[src/rtl/y86_pkg.sv]
// Shared Y86 definitions for the fetch pipe: instruction codes, status codes,
// fetch FSM states, the registered payload layout and the instruction length rule.
package y86_pkg;

    localparam int unsigned BYTES_W = 80;
    localparam int unsigned VALC_W  = 64;
    localparam int unsigned NIB_W   = 4;

    localparam logic [NIB_W-1:0] I_HALT   = 4'h0;
    localparam logic [NIB_W-1:0] I_NOP    = 4'h1;
    localparam logic [NIB_W-1:0] I_RRMOVQ = 4'h2;
    localparam logic [NIB_W-1:0] I_IRMOVQ = 4'h3;
    localparam logic [NIB_W-1:0] I_RMMOVQ = 4'h4;
    localparam logic [NIB_W-1:0] I_MRMOVQ = 4'h5;
    localparam logic [NIB_W-1:0] I_OPQ    = 4'h6;
    localparam logic [NIB_W-1:0] I_JXX    = 4'h7;
    localparam logic [NIB_W-1:0] I_CALL   = 4'h8;
    localparam logic [NIB_W-1:0] I_RET    = 4'h9;
    localparam logic [NIB_W-1:0] I_PUSHQ  = 4'hA;
    localparam logic [NIB_W-1:0] I_POPQ   = 4'hB;
    localparam logic [NIB_W-1:0] R_NONE   = 4'hF;

    typedef enum logic [2:0] {
        STAT_AOK = 3'd1,
        STAT_HLT = 3'd2,
        STAT_ADR = 3'd3,
        STAT_INS = 3'd4
    } stat_e;

    typedef enum logic [1:0] {
        ST_RUN      = 2'd0,
        ST_WAIT_RET = 2'd1,
        ST_STOPPED  = 2'd2
    } fetch_state_e;

    // Address-independent part of a fetched instruction
    typedef struct packed {
        logic [NIB_W-1:0]  icode;
        logic [NIB_W-1:0]  ifun;
        logic [NIB_W-1:0]  ra;
        logic [NIB_W-1:0]  rb;
        logic [VALC_W-1:0] valc;
        stat_e             stat;
    } fetch_fields_t;

    localparam fetch_fields_t FIELDS_RST = '{
        icode: 4'h0, ifun: 4'h0, ra: R_NONE, rb: R_NONE, valc: 64'h0, stat: STAT_AOK
    };

    // Unknown icodes are one byte long so the PC still advances past them
    function automatic logic [NIB_W-1:0] instr_len(input logic [NIB_W-1:0] icode);
        logic [NIB_W-1:0] len;
        case (icode)
            I_HALT, I_NOP, I_RET:                len = 4'd1;
            I_RRMOVQ, I_OPQ, I_PUSHQ, I_POPQ:    len = 4'd2;
            I_IRMOVQ, I_RMMOVQ, I_MRMOVQ:        len = 4'd10;
            I_JXX, I_CALL:                       len = 4'd9;
            default:                             len = 4'd1;
        endcase
        return len;
    endfunction

endpackage

[src/rtl/fetch_pipe_if.sv]
// Fetch-stage bus: instruction memory window, redirect request and the
// decoded-instruction output with its valid/ready handshake.
interface fetch_pipe_if
    import y86_pkg::*;
#(
    parameter int unsigned ADDR_W = 64
);
    logic [ADDR_W-1:0]  imem_addr;
    logic [BYTES_W-1:0] imem_bytes;
    logic               redirect_valid;
    logic [ADDR_W-1:0]  redirect_pc;
    logic               f_valid;
    logic               f_ready;
    logic [NIB_W-1:0]   f_icode;
    logic [NIB_W-1:0]   f_ifun;
    logic [NIB_W-1:0]   f_rA;
    logic [NIB_W-1:0]   f_rB;
    logic [VALC_W-1:0]  f_valC;
    logic [ADDR_W-1:0]  f_valP;
    logic [ADDR_W-1:0]  f_predPC;
    logic [2:0]         f_stat;

    modport master (
        output imem_addr, f_valid, f_icode, f_ifun, f_rA, f_rB,
               f_valC, f_valP, f_predPC, f_stat,
        input  imem_bytes, redirect_valid, redirect_pc, f_ready
    );

    modport slave (
        input  imem_addr, f_valid, f_icode, f_ifun, f_rA, f_rB,
               f_valC, f_valP, f_predPC, f_stat,
        output imem_bytes, redirect_valid, redirect_pc, f_ready
    );
endinterface

[src/rtl/fetch_predecode.sv]
// Combinational decode of the ten-byte window at the PC: fields, constant,
// next sequential PC, predicted PC and fetch status.
module fetch_predecode
    import y86_pkg::*;
#(
    parameter int unsigned ADDR_W     = 64,
    parameter int unsigned IMEM_BYTES = 128
) (
    input  logic [ADDR_W-1:0]  pc_i,
    input  logic [BYTES_W-1:0] bytes_i,
    output fetch_fields_t      fields_o,
    output logic [ADDR_W-1:0]  valp_o,
    output logic [ADDR_W-1:0]  predpc_o
);
    localparam int unsigned EXT_W = ADDR_W + 1;

    logic [NIB_W-1:0] icode;
    logic [NIB_W-1:0] len;
    logic [EXT_W-1:0] end_addr;
    logic             adr_err;

    always_comb begin
        icode    = bytes_i[7:4];
        len      = instr_len(icode);
        fields_o = FIELDS_RST;
        fields_o.icode = icode;
        fields_o.ifun  = bytes_i[3:0];

        case (icode)
            I_RRMOVQ, I_IRMOVQ, I_RMMOVQ, I_MRMOVQ, I_OPQ, I_PUSHQ, I_POPQ: begin
                fields_o.ra = bytes_i[15:12];
                fields_o.rb = bytes_i[11:8];
            end
            default: ;
        endcase

        case (icode)
            I_IRMOVQ, I_RMMOVQ, I_MRMOVQ: fields_o.valc = bytes_i[79:16];
            I_JXX, I_CALL:                fields_o.valc = bytes_i[71:8];
            default:                      fields_o.valc = '0;
        endcase

        valp_o   = pc_i + ADDR_W'(len);
        predpc_o = (icode == I_JXX || icode == I_CALL) ? ADDR_W'(fields_o.valc) : valp_o;

        // One extra bit keeps the end-of-instruction address from wrapping
        end_addr = {1'b0, pc_i} + EXT_W'(len);
        adr_err  = ({1'b0, pc_i} >= EXT_W'(IMEM_BYTES)) || (end_addr > EXT_W'(IMEM_BYTES));

        if (adr_err)               fields_o.stat = STAT_ADR;
        else if (icode > I_POPQ)   fields_o.stat = STAT_INS;
        else if (icode == I_HALT)  fields_o.stat = STAT_HLT;
        else                       fields_o.stat = STAT_AOK;
    end

endmodule

[src/rtl/fetch_pipe.sv]
// Y86 fetch stage: PC register, RUN/WAIT_RET/STOPPED control and the
// registered decoded-instruction output with valid/ready handshake.
module fetch_pipe
    import y86_pkg::*;
#(
    parameter int unsigned       ADDR_W     = 64,
    parameter int unsigned       IMEM_BYTES = 128,
    parameter logic [ADDR_W-1:0] RESET_PC   = '0
) (
    input logic          clock,
    input logic          reset,
    fetch_pipe_if.master bus
);
    fetch_state_e      state_q, state_d;
    logic [ADDR_W-1:0] pc_q, pc_d;
    logic              valid_q, valid_d;
    fetch_fields_t     fields_q, fields_d;
    logic [ADDR_W-1:0] valp_q, valp_d;
    logic [ADDR_W-1:0] predpc_q, predpc_d;

    fetch_fields_t     dec_fields;
    logic [ADDR_W-1:0] dec_valp;
    logic [ADDR_W-1:0] dec_predpc;
    logic              capture;
    logic              accept;

    fetch_predecode #(
        .ADDR_W     (ADDR_W),
        .IMEM_BYTES (IMEM_BYTES)
    ) u_predecode (
        .pc_i     (pc_q),
        .bytes_i  (bus.imem_bytes),
        .fields_o (dec_fields),
        .valp_o   (dec_valp),
        .predpc_o (dec_predpc)
    );

    always_ff @(posedge clock or posedge reset) begin
        if (reset) begin
            state_q  <= ST_RUN;
            pc_q     <= RESET_PC;
            valid_q  <= 1'b0;
            fields_q <= FIELDS_RST;
            valp_q   <= RESET_PC;
            predpc_q <= RESET_PC;
        end else begin
            state_q  <= state_d;
            pc_q     <= pc_d;
            valid_q  <= valid_d;
            fields_q <= fields_d;
            valp_q   <= valp_d;
            predpc_q <= predpc_d;
        end
    end

    // Redirect beats capture; a stalled output register simply holds
    always_comb begin
        state_d  = state_q;
        pc_d     = pc_q;
        valid_d  = valid_q;
        fields_d = fields_q;
        valp_d   = valp_q;
        predpc_d = predpc_q;
        capture  = (state_q == ST_RUN) && (!valid_q || bus.f_ready);
        accept   = valid_q && bus.f_ready;

        if (bus.redirect_valid) begin
            pc_d    = bus.redirect_pc;
            valid_d = 1'b0;
            state_d = ST_RUN;
        end else if (capture) begin
            fields_d = dec_fields;
            valp_d   = dec_valp;
            predpc_d = dec_predpc;
            valid_d  = 1'b1;
            pc_d     = dec_predpc;
            if (dec_fields.stat != STAT_AOK)
                state_d = ST_STOPPED;
            else if (dec_fields.icode == I_RET)
                state_d = ST_WAIT_RET;
        end else if (accept) begin
            valid_d = 1'b0;
        end
    end

    assign bus.imem_addr = pc_q;
    assign bus.f_valid   = valid_q;
    assign bus.f_icode   = fields_q.icode;
    assign bus.f_ifun    = fields_q.ifun;
    assign bus.f_rA      = fields_q.ra;
    assign bus.f_rB      = fields_q.rb;
    assign bus.f_valC    = fields_q.valc;
    assign bus.f_valP    = valp_q;
    assign bus.f_predPC  = predpc_q;
    assign bus.f_stat    = fields_q.stat;

endmodule

[src/flat_wrapper.sv]
// flat-port wrapper written by rule: the top's interface ports become plain ports
module fetch_pipe_flat import y86_pkg::*;
#(
    parameter int unsigned       ADDR_W     = 64,
    parameter int unsigned       IMEM_BYTES = 128,
    parameter logic [ADDR_W-1:0] RESET_PC   = '0
)
  (clock, reset, bus_imem_addr, bus_f_valid, bus_f_icode, bus_f_ifun, bus_f_rA, bus_f_rB, bus_f_valC, bus_f_valP, bus_f_predPC, bus_f_stat, bus_imem_bytes, bus_redirect_valid, bus_redirect_pc, bus_f_ready);
  fetch_pipe_if #(.ADDR_W(ADDR_W)) bus_i ();
  input logic clock;
  input logic reset;
  output wire logic [$bits(bus_i.imem_addr)-1:0] bus_imem_addr;
  output wire logic [$bits(bus_i.f_valid)-1:0] bus_f_valid;
  output wire logic [$bits(bus_i.f_icode)-1:0] bus_f_icode;
  output wire logic [$bits(bus_i.f_ifun)-1:0] bus_f_ifun;
  output wire logic [$bits(bus_i.f_rA)-1:0] bus_f_rA;
  output wire logic [$bits(bus_i.f_rB)-1:0] bus_f_rB;
  output wire logic [$bits(bus_i.f_valC)-1:0] bus_f_valC;
  output wire logic [$bits(bus_i.f_valP)-1:0] bus_f_valP;
  output wire logic [$bits(bus_i.f_predPC)-1:0] bus_f_predPC;
  output wire logic [$bits(bus_i.f_stat)-1:0] bus_f_stat;
  input wire logic [$bits(bus_i.imem_bytes)-1:0] bus_imem_bytes;
  input wire logic [$bits(bus_i.redirect_valid)-1:0] bus_redirect_valid;
  input wire logic [$bits(bus_i.redirect_pc)-1:0] bus_redirect_pc;
  input wire logic [$bits(bus_i.f_ready)-1:0] bus_f_ready;
  assign bus_imem_addr = bus_i.imem_addr;
  assign bus_f_valid = bus_i.f_valid;
  assign bus_f_icode = bus_i.f_icode;
  assign bus_f_ifun = bus_i.f_ifun;
  assign bus_f_rA = bus_i.f_rA;
  assign bus_f_rB = bus_i.f_rB;
  assign bus_f_valC = bus_i.f_valC;
  assign bus_f_valP = bus_i.f_valP;
  assign bus_f_predPC = bus_i.f_predPC;
  assign bus_f_stat = bus_i.f_stat;
  assign bus_i.imem_bytes = bus_imem_bytes;
  assign bus_i.redirect_valid = bus_redirect_valid;
  assign bus_i.redirect_pc = bus_redirect_pc;
  assign bus_i.f_ready = bus_f_ready;
  fetch_pipe #(.ADDR_W(ADDR_W), .IMEM_BYTES(IMEM_BYTES), .RESET_PC(RESET_PC)) u_core (.clock(clock), .reset(reset), .bus(bus_i));
endmodule
[config.mk]
export PLATFORM = ihp-sg13g2
export DESIGN_NAME = fetch_pipe_flat
export DESIGN_NICKNAME = d
export VERILOG_FILES = /design/src/rtl/y86_pkg.sv /design/src/rtl/fetch_pipe_if.sv /design/src/rtl/fetch_predecode.sv /design/src/rtl/fetch_pipe.sv /design/src/flat_wrapper.sv
export SDC_FILE = /design/constraint.sdc
export NUM_CORES = 1
export LEC_CHECK = 0
export ABC_CLOCK_PERIOD_IN_PS = 6900
export BUFFER_PORTS_ARGS = -buffer_cell sg13g2_buf_2
export CORE_MARGIN = 25
export CORE_UTILIZATION = 40
export CTS_CLUSTER_DIAMETER = 50
export CTS_CLUSTER_SIZE = 6
export DETAILED_ROUTE_END_ITERATION = 10
export GPL_TIMING_DRIVEN = 0
export RECOVER_POWER = 25
export SYNTH_ARGS = -nofsm -noshare
export SYNTH_HDL_FRONTEND = slang
export SYNTH_SLANG_ARGS = --single-unit
[constraint.sdc]
create_clock -name clock -period 6.9 [get_ports clock]
set_input_delay 0 -clock clock [delete_from_list [all_inputs] [get_ports clock]]
set_output_delay 0 -clock clock [all_outputs]
set_load 0.05 [all_outputs]
[ihp-sg13g2_excerpts/config.mk]
# From ihp-sg13g2/config.mk (excerpt)
# The design's config.mk overrides what is set with ?=.
export DONT_USE_CELLS += \
sg13g2_lgcp_1 \
sg13g2_sighold \
sg13g2_slgcp_1 \
sg13g2_dfrbp_2
export IO_PLACER_V ?= Metal2
export IO_PLACER_H ?= Metal3
export MIN_ROUTING_LAYER    ?= Metal2
export MAX_ROUTING_LAYER    ?= Metal5
[ihp-sg13g2_excerpts/tech.lef]
# From ihp-sg13g2/lef/sg13g2_tech.lef (excerpt)
LAYER Metal2
  TYPE ROUTING ;
  DIRECTION VERTICAL ;
  PITCH 0.48 ;
  WIDTH 0.20 ;
END Metal2
LAYER Metal3
  TYPE ROUTING ;
  DIRECTION HORIZONTAL ;
  PITCH 0.42 ;
  WIDTH 0.20 ;
END Metal3
LAYER Metal4
  TYPE ROUTING ;
  DIRECTION VERTICAL ;
  PITCH 0.48 ;
  WIDTH 0.20 ;
END Metal4
LAYER Metal5
  TYPE ROUTING ;
  DIRECTION HORIZONTAL ;
  PITCH 0.42 ;
  WIDTH 0.20 ;
END Metal5
# From ihp-sg13g2/lef/sg13g2_stdcell.lef (excerpt)
SITE CoreSite
  CLASS CORE ;
  SIZE 0.48 BY 3.78 ;
END CoreSite
[ihp-sg13g2_excerpts/setRC.tcl]
# From ihp-sg13g2/setRC.tcl (excerpt)
# kohm/um and pF/um, for estimates until the routed wires are extracted.
set_layer_rc -layer Metal2 -resistance 2.53519E-03 -capacitance 1.69121E-04
set_layer_rc -layer Metal3 -resistance 1.54329E-03 -capacitance 1.82832E-04
set_layer_rc -layer Metal4 -resistance 6.31424E-04 -capacitance 1.66454E-04
set_layer_rc -layer Metal5 -resistance 6.84051E-04 -capacitance 8.57431E-05
set_wire_rc -signal -resistance 2.07259E-03 -capacitance 1.73072E-04
set_wire_rc -clock -resistance 2.48603E-03 -capacitance 1.44812E-04
[ihp-sg13g2_excerpts/cells.lib]
/* Parts of the Liberty data used for synthesis and timing (excerpt, values as in the source).
   Cells: for some kinds of gate, the type with the most instances after synthesis (run 1). It also
   covers part of the worst setup path after synthesis (run 1). Delay tables are given for some arcs
   of that path, cut to the rows and columns near its slews and loads. Other cells, attributes and
   tables are omitted. */
/* ihp-sg13g2/lib/sg13g2_stdcell_typ_1p20V_25C.lib */
library (sg13g2_stdcell_typ_1p20V_25C) {
  delay_model : table_lookup;
  capacitive_load_unit (1,pf);
  leakage_power_unit : "1pW";
  time_unit : "1ns";
  voltage_unit : "1V";
  input_threshold_pct_fall : 50;
  input_threshold_pct_rise : 50;
  nom_temperature : 25;
  nom_voltage : 1.2;
  output_threshold_pct_fall : 50;
  output_threshold_pct_rise : 50;
  slew_lower_threshold_pct_fall : 20;
  slew_lower_threshold_pct_rise : 20;
  slew_upper_threshold_pct_fall : 80;
  slew_upper_threshold_pct_rise : 80;
  operating_conditions (sg13g2_stdcell_typ_1p20V_25C) {
    process : 1;
    temperature : 25;
    voltage : 1.2;
  }
  lu_table_template (TIMING_DELAY_7x7ds1) {
    variable_1 : input_net_transition;
    variable_2 : total_output_net_capacitance;
  }
  cell (sg13g2_and4_1) {
    area : 14.5152;
    pin (X) {
      direction : "output";
      function : "(A*B*C*D)";
      max_capacitance : 0.3;
      timing () {
        related_pin : "C";
        timing_sense : positive_unate;
        timing_type : combinational;
        cell_rise (TIMING_DELAY_7x7ds1) {
          index_1 ("0.0186, 0.0966, 0.174, 0.3294, 0.6408");
          index_2 ("0.001, 0.0234");
          values ( \
            "0.135677, 0.218892", \
            "0.163985, 0.247489", \
            "0.185561, 0.270213", \
            "0.219531, 0.307341", \
            "0.270197, 0.363509" \
          );
        }
      }
    }
    pin (A) {
      direction : "input";
      capacitance : 0.00236977;
    }
    pin (B) {
      direction : "input";
      capacitance : 0.00249579;
    }
    pin (C) {
      direction : "input";
      capacitance : 0.00249119;
    }
    pin (D) {
      direction : "input";
      capacitance : 0.00249915;
    }
  }
  cell (sg13g2_buf_2) {
    area : 9.072;
    pin (X) {
      direction : "output";
      function : "A";
      max_capacitance : 0.6;
      timing () {
        related_pin : "A";
        timing_sense : positive_unate;
        timing_type : combinational;
        cell_fall (TIMING_DELAY_7x7ds1) {
          index_1 ("0.0966, 0.174");
          index_2 ("0.001, 0.0468");
          values ( \
            "0.0973287, 0.160149", \
            "0.121182, 0.185907" \
          );
        }
      }
    }
    pin (A) {
      direction : "input";
      capacitance : 0.00261926;
    }
  }
  cell (sg13g2_dfrbpq_1) {
    area : 48.9888;
    cell_leakage_power : 510.516;
    pin (Q) {
      direction : "output";
      function : "IQ";
      max_capacitance : 0.3;
    }
    pin (CLK) {
      direction : "input";
      capacitance : 0.00276968;
    }
    pin (D) {
      direction : "input";
      capacitance : 0.00141962;
    }
    pin (RESET_B) {
      direction : "input";
      capacitance : 0.00508666;
    }
    ff (IQ,IQN) {
      clear : "RESET_B'";
      clocked_on : "CLK";
      next_state : "D";
    }
  }
  cell (sg13g2_nand2_1) {
    area : 7.2576;
    cell_leakage_power : 81.2456;
    pin (Y) {
      direction : "output";
      function : "!(A*B)";
      max_capacitance : 0.3;
    }
    pin (A) {
      direction : "input";
      capacitance : 0.00288593;
    }
    pin (B) {
      direction : "input";
      capacitance : 0.00297812;
    }
  }
  cell (sg13g2_nand4_1) {
    area : 10.8864;
    pin (Y) {
      direction : "output";
      function : "!(A*B*C*D)";
      max_capacitance : 0.3;
      timing () {
        related_pin : "C";
        timing_sense : negative_unate;
        timing_type : combinational;
        cell_fall (TIMING_DELAY_7x7ds1) {
          index_1 ("0.0186, 0.0966");
          index_2 ("0.001, 0.0234");
          values ( \
            "0.0791897, 0.257114", \
            "0.10484, 0.287102" \
          );
        }
      }
    }
    pin (A) {
      direction : "input";
      capacitance : 0.00287103;
    }
    pin (B) {
      direction : "input";
      capacitance : 0.00301034;
    }
    pin (C) {
      direction : "input";
      capacitance : 0.00302907;
    }
    pin (D) {
      direction : "input";
      capacitance : 0.00299934;
    }
  }
  cell (sg13g2_nor4_2) {
    area : 21.7728;
    pin (Y) {
      direction : "output";
      function : "!(A+B+C+D)";
      max_capacitance : 0.6;
      timing () {
        related_pin : "A";
        timing_sense : negative_unate;
        timing_type : combinational;
        cell_rise (TIMING_DELAY_7x7ds1) {
          index_1 ("0.0966, 0.174, 0.3294");
          index_2 ("0.001, 0.0468");
          values ( \
            "0.13666, 0.41212", \
            "0.153314, 0.431654", \
            "0.175937, 0.465974" \
          );
        }
      }
    }
    pin (A) {
      direction : "input";
      capacitance : 0.00575888;
    }
    pin (B) {
      direction : "input";
      capacitance : 0.00571716;
    }
    pin (C) {
      direction : "input";
      capacitance : 0.00567206;
    }
    pin (D) {
      direction : "input";
      capacitance : 0.00553397;
    }
  }
  cell (sg13g2_o21ai_1) {
    area : 9.072;
    cell_leakage_power : 126.64;
    pin (Y) {
      direction : "output";
      function : "!((A1+A2)*B1)";
      max_capacitance : 0.3;
    }
    pin (A1) {
      direction : "input";
      capacitance : 0.00337155;
    }
    pin (A2) {
      direction : "input";
      capacitance : 0.0033406;
    }
    pin (B1) {
      direction : "input";
      capacitance : 0.00320963;
    }
  }
  cell (sg13g2_or3_1) {
    area : 12.7008;
    pin (X) {
      direction : "output";
      function : "(A+B+C)";
      max_capacitance : 0.3;
      timing () {
        related_pin : "C";
        timing_sense : positive_unate;
        timing_type : combinational;
        cell_fall (TIMING_DELAY_7x7ds1) {
          index_1 ("0.0186, 0.0966, 0.174");
          index_2 ("0.001, 0.0234, 0.039");
          values ( \
            "0.11264, 0.18736, 0.225768", \
            "0.141305, 0.216676, 0.254781", \
            "0.164365, 0.241043, 0.27962" \
          );
        }
      }
    }
    pin (A) {
      direction : "input";
      capacitance : 0.00259423;
    }
    pin (B) {
      direction : "input";
      capacitance : 0.00252763;
    }
    pin (C) {
      direction : "input";
      capacitance : 0.00240308;
    }
  }
}
### The excerpt's cells in the synthesized netlist (run 1)

Cells by type
* nand2_1: number 304, area of all instances 2206.3 um^2
* o21ai_1: number 298, area of all instances 2703.5 um^2
* dfrbpq_1: number 278, area of all instances 13618.9 um^2
* nand4_1: number 18, area of all instances 196.0 um^2
* buf_2: number 15, area of all instances 136.1 um^2
* and4_1: number 8, area of all instances 116.1 um^2
* or3_1: number 3, area of all instances 38.1 um^2
* nor4_2: number 2, area of all instances 43.5 um^2
* types not in the excerpt (28): number 705, area of all instances 7257.4 um^2
* total: number 1631, area of all instances 26315.9 um^2

### Cell delays on the worst setup path before layout (run 1)

OpenSTA, ideal clock, no wires.

* path type: reg-to-reg
* launch clock arrival: 0.0000 ns

Arc by arc
* dfrbpq_1: timing arc CLK->Q, edge in and out rise->rise, input slew 0.0000 ns, load 0.0668 pF, arc delay 0.3334 ns
* nand3_1: timing arc B->Y, edge in and out rise->fall, input slew 0.2772 ns, load 0.0145 pF, arc delay 0.2196 ns
* nor4_2: timing arc A->Y, edge in and out fall->rise, input slew 0.1780 ns, load 0.0142 pF, arc delay 0.2344 ns
* and4_1: timing arc C->X, edge in and out rise->rise, input slew 0.1911 ns, load 0.0027 pF, arc delay 0.1956 ns
* buf_2: timing arc A->X, edge in and out rise->rise, input slew 0.0441 ns, load 0.0152 pF, arc delay 0.0902 ns
* nand4_1: timing arc C->Y, edge in and out rise->fall, input slew 0.0434 ns, load 0.0026 pF, arc delay 0.1000 ns
* buf_2: timing arc A->X, edge in and out fall->fall, input slew 0.1073 ns, load 0.0222 pF, arc delay 0.1299 ns
* or3_1: timing arc C->X, edge in and out fall->fall, input slew 0.0486 ns, load 0.0036 pF, arc delay 0.1322 ns
* buf_4: timing arc A->X, edge in and out fall->fall, input slew 0.0361 ns, load 0.0172 pF, arc delay 0.0821 ns
* a22oi_1: timing arc B2->Y, edge in and out fall->rise, input slew 0.0288 ns, load 0.0025 pF, arc delay 0.0616 ns
* and4_1: timing arc C->X, edge in and out rise->rise, input slew 0.0648 ns, load 0.0027 pF, arc delay 0.1586 ns
* buf_2: timing arc A->X, edge in and out rise->rise, input slew 0.0377 ns, load 0.0145 pF, arc delay 0.0859 ns
* and4_1: timing arc C->X, edge in and out rise->rise, input slew 0.0418 ns, load 0.0031 pF, arc delay 0.1518 ns
* a221oi_1: timing arc B2->Y, edge in and out rise->fall, input slew 0.0392 ns, load 0.0014 pF, arc delay 0.0597 ns

* data arrival time: 2.0351 ns
* required time: 6.7619 ns
* path slack: 4.7268 ns

==> metrics, run 1 <==
outcome finished, final reports clean; via count 16600; unrepaired setup endpoints after global routing false; Arrival @ worst endpoint 3.46 ns; H-tree Lvls 3; root buf cell buf_8; final hold violations 0; drt drc 0; Internal Pwr Total 4.24 mW; Comb pwr share 0.229; CP startpoint kind input pin; Period minus WS final 3.24 ns; Synth top cells by count nand2_1, o21ai_1, dfrbpq_1; largest cells by area after synthesis dfrbpq_1, o21ai_1, nand2_1; Final Core Density 0.570; DRT antenna net count 0; Worst-Margin Slew 0.564 ns; Net count, final 2601; maximum clock insertion buffer count 3; Clk Latency, worst-skew pair 0.35 ns; largest net degree at the start of global routing 9; Net Sw Frac 0.287; antenna cell count 0; CP Class in -> reg; max-fanout violation count 0; CP endpoint kind register; TritonCTS clock tree built; initial antenna violation count 0; Seq/Total Area, Yosys 0.518; Final Setup Violations 0; setup TNS 0 ns; CP Data Required Time 7.11 ns; Max Fclk 0.308 GHz; final max-slew violation count 0; share of cells above drive strength 1 0.162; Area Growth Syn to Fin 40.3%; cell count after synthesis 1631; Gates resized, CTS repair 0; Initial Util 0.406; PD cells 161 nW/µm²; R2R setup slack 3.73 ns; Iteration-0 DRC Markers 1548; Synth Warn # 1; core area 64800 µm²; worst hold path stage count 4; Worst IR Drop VDD 3740 µV; Hold/Removal Path Class in -> reg; HP Start bus_imem_bytes[69]; row cnt 67; number of buffers created by CTS 62; tapcell count 0; Syn Area/Cell 16.1 µm²; main flop type after synthesis dfrbpq_1; final WL 108 mm; First-pass DRT Iterations 5; P_leak 2020 nW; vias in the first global route 16300; r2r startpoint u_core.bus.imem_addr[14]; top-area cell type share of the netlist area 0.518; hpwl dp 87.5 mm; die width 307 µm; Final Skew 0.0235 ns; final instance area 36900 µm²; Ports 424; max_cap viols 0; DR WL/cell 43.6 µm; first-pass GRT wire length 147 mm; Fillers 3540; period utilization 0.470; Yosys top cell by area dfrbpq_1; total grt overflow 0; Synth Register Bits 278; crit path from bus_imem_bytes[6]; Vias/cell 6.70; Pwr Total 5.95 mW; top-count cell post-synth nand2_1; final RePlAce weighted congestion 0.584; Worst Path Max Fanout 8; Port Buffers 419; syn_nets 1779; Clock power frac 0.323; worst relative slew slack 0.775; Reg power frac 0.448; Worst-path clk slew 0.03 ns; die height 307 µm; clk sinks 278; Hold Path End u_core.bus.f_predPC[61]; Psw 1.71 mW; Overall Global Routing Usage 0.146; Yosys cell types 36; Worst R2R Path Depth 17; Placement Cell Area 31300 µm²; DIE AREA 94000 µm²; mapped cell area 26300 µm²; worst r2r dst u_core.bus.imem_addr[51]
==> cell type report <==
class	instances	area (µm²)	area share
Buffer	148	1220	0.0331
Clock inverter	19	125	0.00339
Inverter	53	288	0.00781
Multi-Input combinational cell	1152	11200	0.303
Sequential cell	278	13600	0.369
Timing Repair Buffer	758	7650	0.207
Clock buffer	68	2820	0.0765
==> cell families after synthesis <==
logic type / after synthesis / synth area share
DFF: 278 / 0.518
muxes: 59 / 0.0407
and+or+nand+nor: 538 / 0.169
buffers and inverters: 201 / 0.0574
xor gates and xnor gates: 66 / 0.0364
AOI/OAI and AO/OA: 489 / 0.179
==> power by group through the flow <==
stage / Clock (mW) / Combinational (mW) / Sequential (mW)
after floorplan: 0 / 0.353 / 3.14
after global placement: 0 / 1.27 / 2.72
after detailed placement: 0 / 1.32 / 2.68
after CTS: 1.90 / 1.39 / 2.66
after global routing: 1.97 / 1.44 / 2.69
final: 1.92 / 1.36 / 2.67
==> metal layers <==
layer	vias to the layer above	wire length, µm	GRT usage	share of wire
Metal5	-	281	0	0.0026
Metal1	7538	-	-	-
Metal2	8054	48200	0.337	0.45
Metal3	970	49900	0.241	0.46
Metal4	23	9660	0.0171	0.089
==> worst max-delay path: stages <==
cell and delay, ns:
dlygate4sd3_1 0.37, buf_8 0.08, buf_1 0.16, nor2b_2 0.21
a22oi_1 0.09, buf_2 0.12, a21oi_1 0.08, buf_2 0.10
buf_1 0.20, o21ai_1 0.15, buf_4 0.13, buf_8 0.09
buf_1 0.18, buf_2 0.15, buf_1 0.19, nor4_1 0.25
xnor2_1 0.25, o21ai_1 0.11, nand2_1 0.10, nand2_1 0.07
dlygate4sd3_1 0.39
==> state kept, by name, summed over array words and instances, names as in the netlist <==
register              count
u_core.bus.f_valP        64
u_core.state_q            2
u_core.bus.f_rA           4
u_core.bus.f_rB           4
u_core.bus.f_ifun         4
u_core.bus.f_stat         3
u_core.bus.imem_addr     64
u_core.bus.f_valC        64
u_core.bus.f_predPC      64
u_core.bus.f_valid        1
u_core.bus.f_icode        4
==> per-stage QoR <==
stage / hold WS, ns / setup WS [ns] / cells
floorplan: 0.0813 / 2.00 / 1631
global placement: 0.168 / -0.188 / 2050
detailed placement: 0.168 / 4.03 / 2210
CTS: 0.0122 / 3.82 / 2476
global route: 0.00683 / 3.59 / 2476
finish: 0.0406 / 3.66 / 2476
==> how the worst max path moves through the flow <==
stage / end / slack, ns / cells after the start
6_report: u_core.bus.imem_addr[51] / 3.66 / 21
5_1_grt: u_core.bus.imem_addr[51] / 3.59 / 20
4_1_cts: u_core.bus.imem_addr[51] / 3.82 / 20
3_5_place_dp: u_core.state_q[0] / 4.03 / 13
3_3_place_gp: u_core.bus.f_ifun[1] / -0.19 / 2
2_1_floorplan: u_core.bus.f_icode[0] / 2.00 / 1
==> timing repair <==
item	in CTS	in global routing
setup buffers	0	0
hold buffers	179	0
hold endpoints to repair	161	0
==> placed cells by master, fill, tap and decap left out, drive strengths merged, types with 18 or more instances in the layout <==
cell and n:
and2 29, inv 72, mux2 59, xnor2 48, a22oi 100, nand4 18
nand3 23, nand2 304, nor3 26, buf 795, o21ai 298, a21oi 70
dlygate4sd3 179, xor2 18, dfrbpq 278, nor2 63
No activity file was read; power rests on OpenSTA's default activity.
==> run 2, diff against run 1 <==
Settings changed: ABC_CLOCK_PERIOD_IN_PS 6900 to 3300.
Clock period 6.9 ns to 3.3 ns, I/O delays scaled along.
==> metrics, run 2 (same netlist as run 1, synthesis figures left out) <==
Metal2 wire length 49.5 mm; H-tree Lvls 3; CP delay by family, top buffers and inverters; clk sinks 278; Ports 424; Worst Path Max Fanout 8; outcome finished, final reports clean; antenna cell count 0; root buf cell buf_8; final hold slack 0.0359 ns; final hold violations 0; Worst-path clk slew 0.02 ns; commonest non-fill, non-tap cell in the layout buf_2; largest net degree at the start of global routing 9; vias in the first global route 16400; Port Buffers 419; die height 307 µm; CP endpoint kind register; Vias/cell 6.76; row cnt 67; P_leak 2020 nW; DIE AREA 94000 µm²; min setup slack post-route 0.127 ns; via count 16700; DR WL/cell 44.2 µm; TritonCTS clock tree built; Iteration-0 DRC Markers 1862; Worst-Margin Slew 0.484 ns; Arrival @ worst endpoint 3.40 ns; CP max stage cell dlygate4sd3_1; worst relative slew slack 0.807; core area 64800 µm²; Final Setup Violations 0; Period minus WS final 3.17 ns; maximum clock insertion buffer count 3; final max-slew violation count 0; first-pass GRT wire length 148 mm; Overall Global Routing Usage 0.148; share of cells above drive strength 1 0.190; period utilization 0.962; critical path, cell by cell dlygate4sd3_1, buf_8, buf_1, nor2b_2, a22oi_1, buf_2, a21oi_1, buf_2, buf_1, o21ai_1, buf_4, buf_8, buf_1, buf_2, buf_1, nor4_1, xnor2_1, o21ai_1, nand2_1, nand2_1, dlygate4sd3_1; Fillers 3491; Clk Latency, worst-skew pair 0.35 ns; Hold/Removal Path Class in -> reg; final RePlAce weighted congestion 0.590; dpl cells 2208; Area Growth Syn to Fin 40.9%; unrepaired setup endpoints after global routing false; DRT antenna net count 0; Place WS 0.464 ns; Most common cell on crit path buf_1; Metal3 WL 49.5 mm; Max Fclk 0.315 GHz; setup TNS 0 ns; Crit path largest cell delay 0.38 ns; die width 307 µm; CP Class in -> reg; First-pass DRT Iterations 7; Worst IR Drop VDD 16600 µV; tapcell count 0; total grt overflow 0; hpwl dp 88.1 mm; Pwr Total 12.5 mW; max_cap viols 0; initial antenna violation count 0; Metal4 wire len 9.93 mm; crit path buf inv count 12; most frequent cells in the layout buf_2, buf_1, nand2_1, o21ai_1, dfrbpq_1; Initial Util 0.406; final WL 109 mm; Net count, final 2601; Final Skew 0.0124 ns; CP startpoint kind input pin; max-fanout violation count 0; number of buffers created by CTS 63; CP Data Required Time 3.53 ns; non-filler cells, final 2473; drt drc 0; PD cells 337 nW/µm²
run 2: cell count changes in the layout (fill, tap and decap cells not counted), sizes merged:
| cell | previous run | this run |
|---|---|---|
| inv | 72 | 68 |
| dlygate4sd3 | 179 | 180 |
run 2: final timing paths:
| check | start | endpoint | slack (ns) | cells past startpoint |
|---|---|---|---|---|
| worst max-delay path | bus_imem_bytes[6] | u_core.bus.imem_addr[58] | 0.13 | 21 |
| worst min-delay path | bus_imem_bytes[65] | u_core.bus.f_predPC[57] | 0.04 | 4 |
| worst max register to register | u_core.bus.imem_addr[14] | u_core.bus.imem_addr[58] | 0.20 | 17 |
| worst min register to register | u_core.bus.f_valP[44] | u_core.bus.f_valP[44] | 0.28 | 2 |
| max in group asynchronous | reset | u_core.bus.f_valP[26] | 2.08 | 7 |
| min in group asynchronous | reset | u_core.bus.f_valC[49] | 0.20 | 3 |
run 2: final cells by class:
class                   count  area [µm²]  share of cell area
flip-flops and latches    278       13600               0.367
clock buffers              70        2870              0.0774
repair buffers            757        7770               0.210
clock inverters            15         111             0.00299
multi-input cells        1152       11200               0.302
plain buffers             148        1220              0.0330
inverters                  53         288             0.00778
run 2: worst register-to-register path: cells and delay by family (launching register included):
kind,cells,stage delay [ns]
AO/OA/AOI/OAI,2,0.22
XOR/XNOR,1,0.16
buffers and inverters,8,1.39
flip-flops,1,0.24
AND/OR/NAND/NOR,6,0.97
run 2: where the power goes:
part / internal, mW / switching, mW
logic: 0.846 / 2.05
clock network: 2.78 / 1.26
registers: 5.32 / 0.266
run 2: repair_timing:
item                       CTS  global route
hold buffers               180             0
setup endpoints to repair    0             0
hold endpoints to repair   167             0
gates resized for setup      0             0
setup buffers                0             0
run 2: through the flow:
step           area (µm²)   util
3_3_place_gp        30100  0.465
4_1_cts             37200  0.574
3_5_place_dp        31300  0.483
2_1_floorplan       26300      -
5_1_grt             37100  0.572
6_report            37100  0.572
run 2: per-layer routing:
layer | GRT usage | share of wire
Metal2 | 0.345 | 0.45
Metal3 | 0.237 | 0.45
Metal4 | 0.0195 | 0.091
Metal5 | 0.000804 | 0.0037
==> run 3, diff against run 2 <==
Settings changed: REMOVE_ABC_BUFFERS set to 1.
==> metrics, run 3 (same netlist as run 1, synthesis figures left out) <==
outcome finished, final reports clean; via count 15900; die height 307 µm; period utilization 0.928; Clk Latency, worst-skew pair 0.35 ns; share of cells above drive strength 1 0.181; P_leak 2020 nW; Hold/Removal Path Class in -> reg; Worst Path Max Fanout 6; vias in the first global route 15800; DRT antenna net count 0; drt drc 0; CP endpoint kind register; PD cells 337 nW/µm²; Worst-Margin Slew 0.479 ns; antenna cell count 0; root buf cell buf_8; CP delay by family, top simple AND/OR/NAND/NOR gates; area occupied by registers 13600 µm²; max-fanout violation count 0; maximum clock insertion buffer count 3; final max-slew violation count 0; commonest non-fill, non-tap cell in the layout buf_2; critical path, cell by cell nand3_1, nor4_2, and4_1, nand4_1, nor4_1, nand2_1, xor2_1, a21oi_1, nand2b_1, dlygate4sd3_1; H-tree Lvls 3; Worst IR Drop VDD 6550 µV; CP Data Required Time 3.53 ns; CP startpoint kind register; most frequent cells in the layout buf_2, buf_1, nand2_1, o21ai_1, dfrbpq_1; Iteration-0 DRC Markers 1258; Initial Util 0.406; DR WL/cell 38.6 µm; max_cap viols 0; Final Setup Violations 0; Overall Global Routing Usage 0.127; final WL 94.0 mm; final instance area 36900 µm²; top sig layer Metal5; Metal3 WL 40.1 mm; row cnt 67; Crit path largest cell delay 0.44 ns; final hold violations 0; die width 307 µm; Placement Cell Area 30600 µm²; Net count, final 2562; Levels on crit path 10; largest net degree at the start of global routing 9; core area 64800 µm²; worst hold path stage count 3; CP Class reg -> reg; Ports 424; CP max stage cell nand4_1; Arrival @ worst endpoint 3.29 ns; Area Growth Syn to Fin 40.0%; total grt overflow 0; Fillers 3542; Worst R2R Path Depth 10; setup TNS 0 ns; final RePlAce weighted congestion 0.555; unrepaired setup endpoints after global routing false; Metal2 wire length 47.0 mm; crit path buf inv count 1; Period minus WS final 3.06 ns; TritonCTS clock tree built; clk sinks 278; tapcell count 0; Worst-path clk slew 0.03 ns; Max Fclk 0.327 GHz; hpwl dp 73.4 mm; number of buffers created by CTS 65; first-pass GRT wire length 133 mm; worst relative slew slack 0.809; Metal4 wire len 6.82 mm; multi-input logic area 11200 µm²; Final Skew 0.0150 ns; First-pass DRT Iterations 5; DIE AREA 94000 µm²; Port Buffers 423; Vias/cell 6.52; initial antenna violation count 0
==> run 3: per-stage QoR <==
stage | power [mW] | hold slack, ns | std cells | util | setup slack, ns
floorplan | 7.33 | 0.0527 | 1483 | - | -2.85
global placement | 8.39 | 0.163 | 1906 | 0.447 | -6.65
detailed placement | 8.23 | 0.169 | 2139 | 0.473 | 0.142
CTS | 12.5 | 0.162 | 2431 | 0.570 | 0.100
global route | 12.8 | 0.151 | 2436 | 0.569 | 0.0524
finish | 12.4 | 0.190 | 2436 | 0.569 | 0.239
==> run 3: path summary, 6_finish.rpt <==
kind                                           from                       end  slack [ns]
max                        u_core.bus.imem_addr[41]  u_core.bus.imem_addr[61]        0.24
min                               bus_imem_bytes[9]        u_core.bus.f_rB[1]        0.19
max reg2reg                u_core.bus.imem_addr[41]  u_core.bus.imem_addr[61]        0.24
min reg2reg                      u_core.bus.f_rA[0]        u_core.bus.f_rA[0]        0.28
max in group asynchronous                     reset      u_core.bus.f_valC[7]        1.95
min in group asynchronous                     reset  u_core.bus.imem_addr[37]        0.27
==> run 3: power by group <==
part / total, mW / switching, mW / internal [mW]
registers: 5.58 / 0.269 / 5.32
logic: 2.77 / 1.92 / 0.852
clock network: 4.08 / 1.29 / 2.78
total: 12.4 / 3.48 / 8.95
==> run 3: cell type report <==
| cell class | count | area share |
|---|---|---|
| Inverter | 53 | 0.00783 |
| Clock buffer | 70 | 0.0779 |
| Clock inverter | 19 | 0.00399 |
| Timing Repair Buffer | 864 | 0.237 |
| Sequential cell | 278 | 0.370 |
| Multi-Input combinational cell | 1152 | 0.304 |
==> run 3: metal layers <==
metal,up-vias,global-route usage
Metal5,-,0
Metal2,7653,0.315
Metal4,6,0.0123
Metal1,7447,-
Metal3,771,0.195
==> run 3: repair_timing <==
| item | in CTS | in global routing |
|---|---|---|
| endpoints found under the hold margin | 196 | 0 |
| setup buffers | 0 | 5 |
| gates resized for setup | 0 | 0 |
| setup endpoints to repair | 0 | 10 |
| hold buffers | 203 | 0 |
==> run 3: worst min-delay path: cells and delay by family <==
family                 cells  cell delay [ns]
AO/OA/AOI/OAI              1             0.06
buffers and inverters      2             0.43
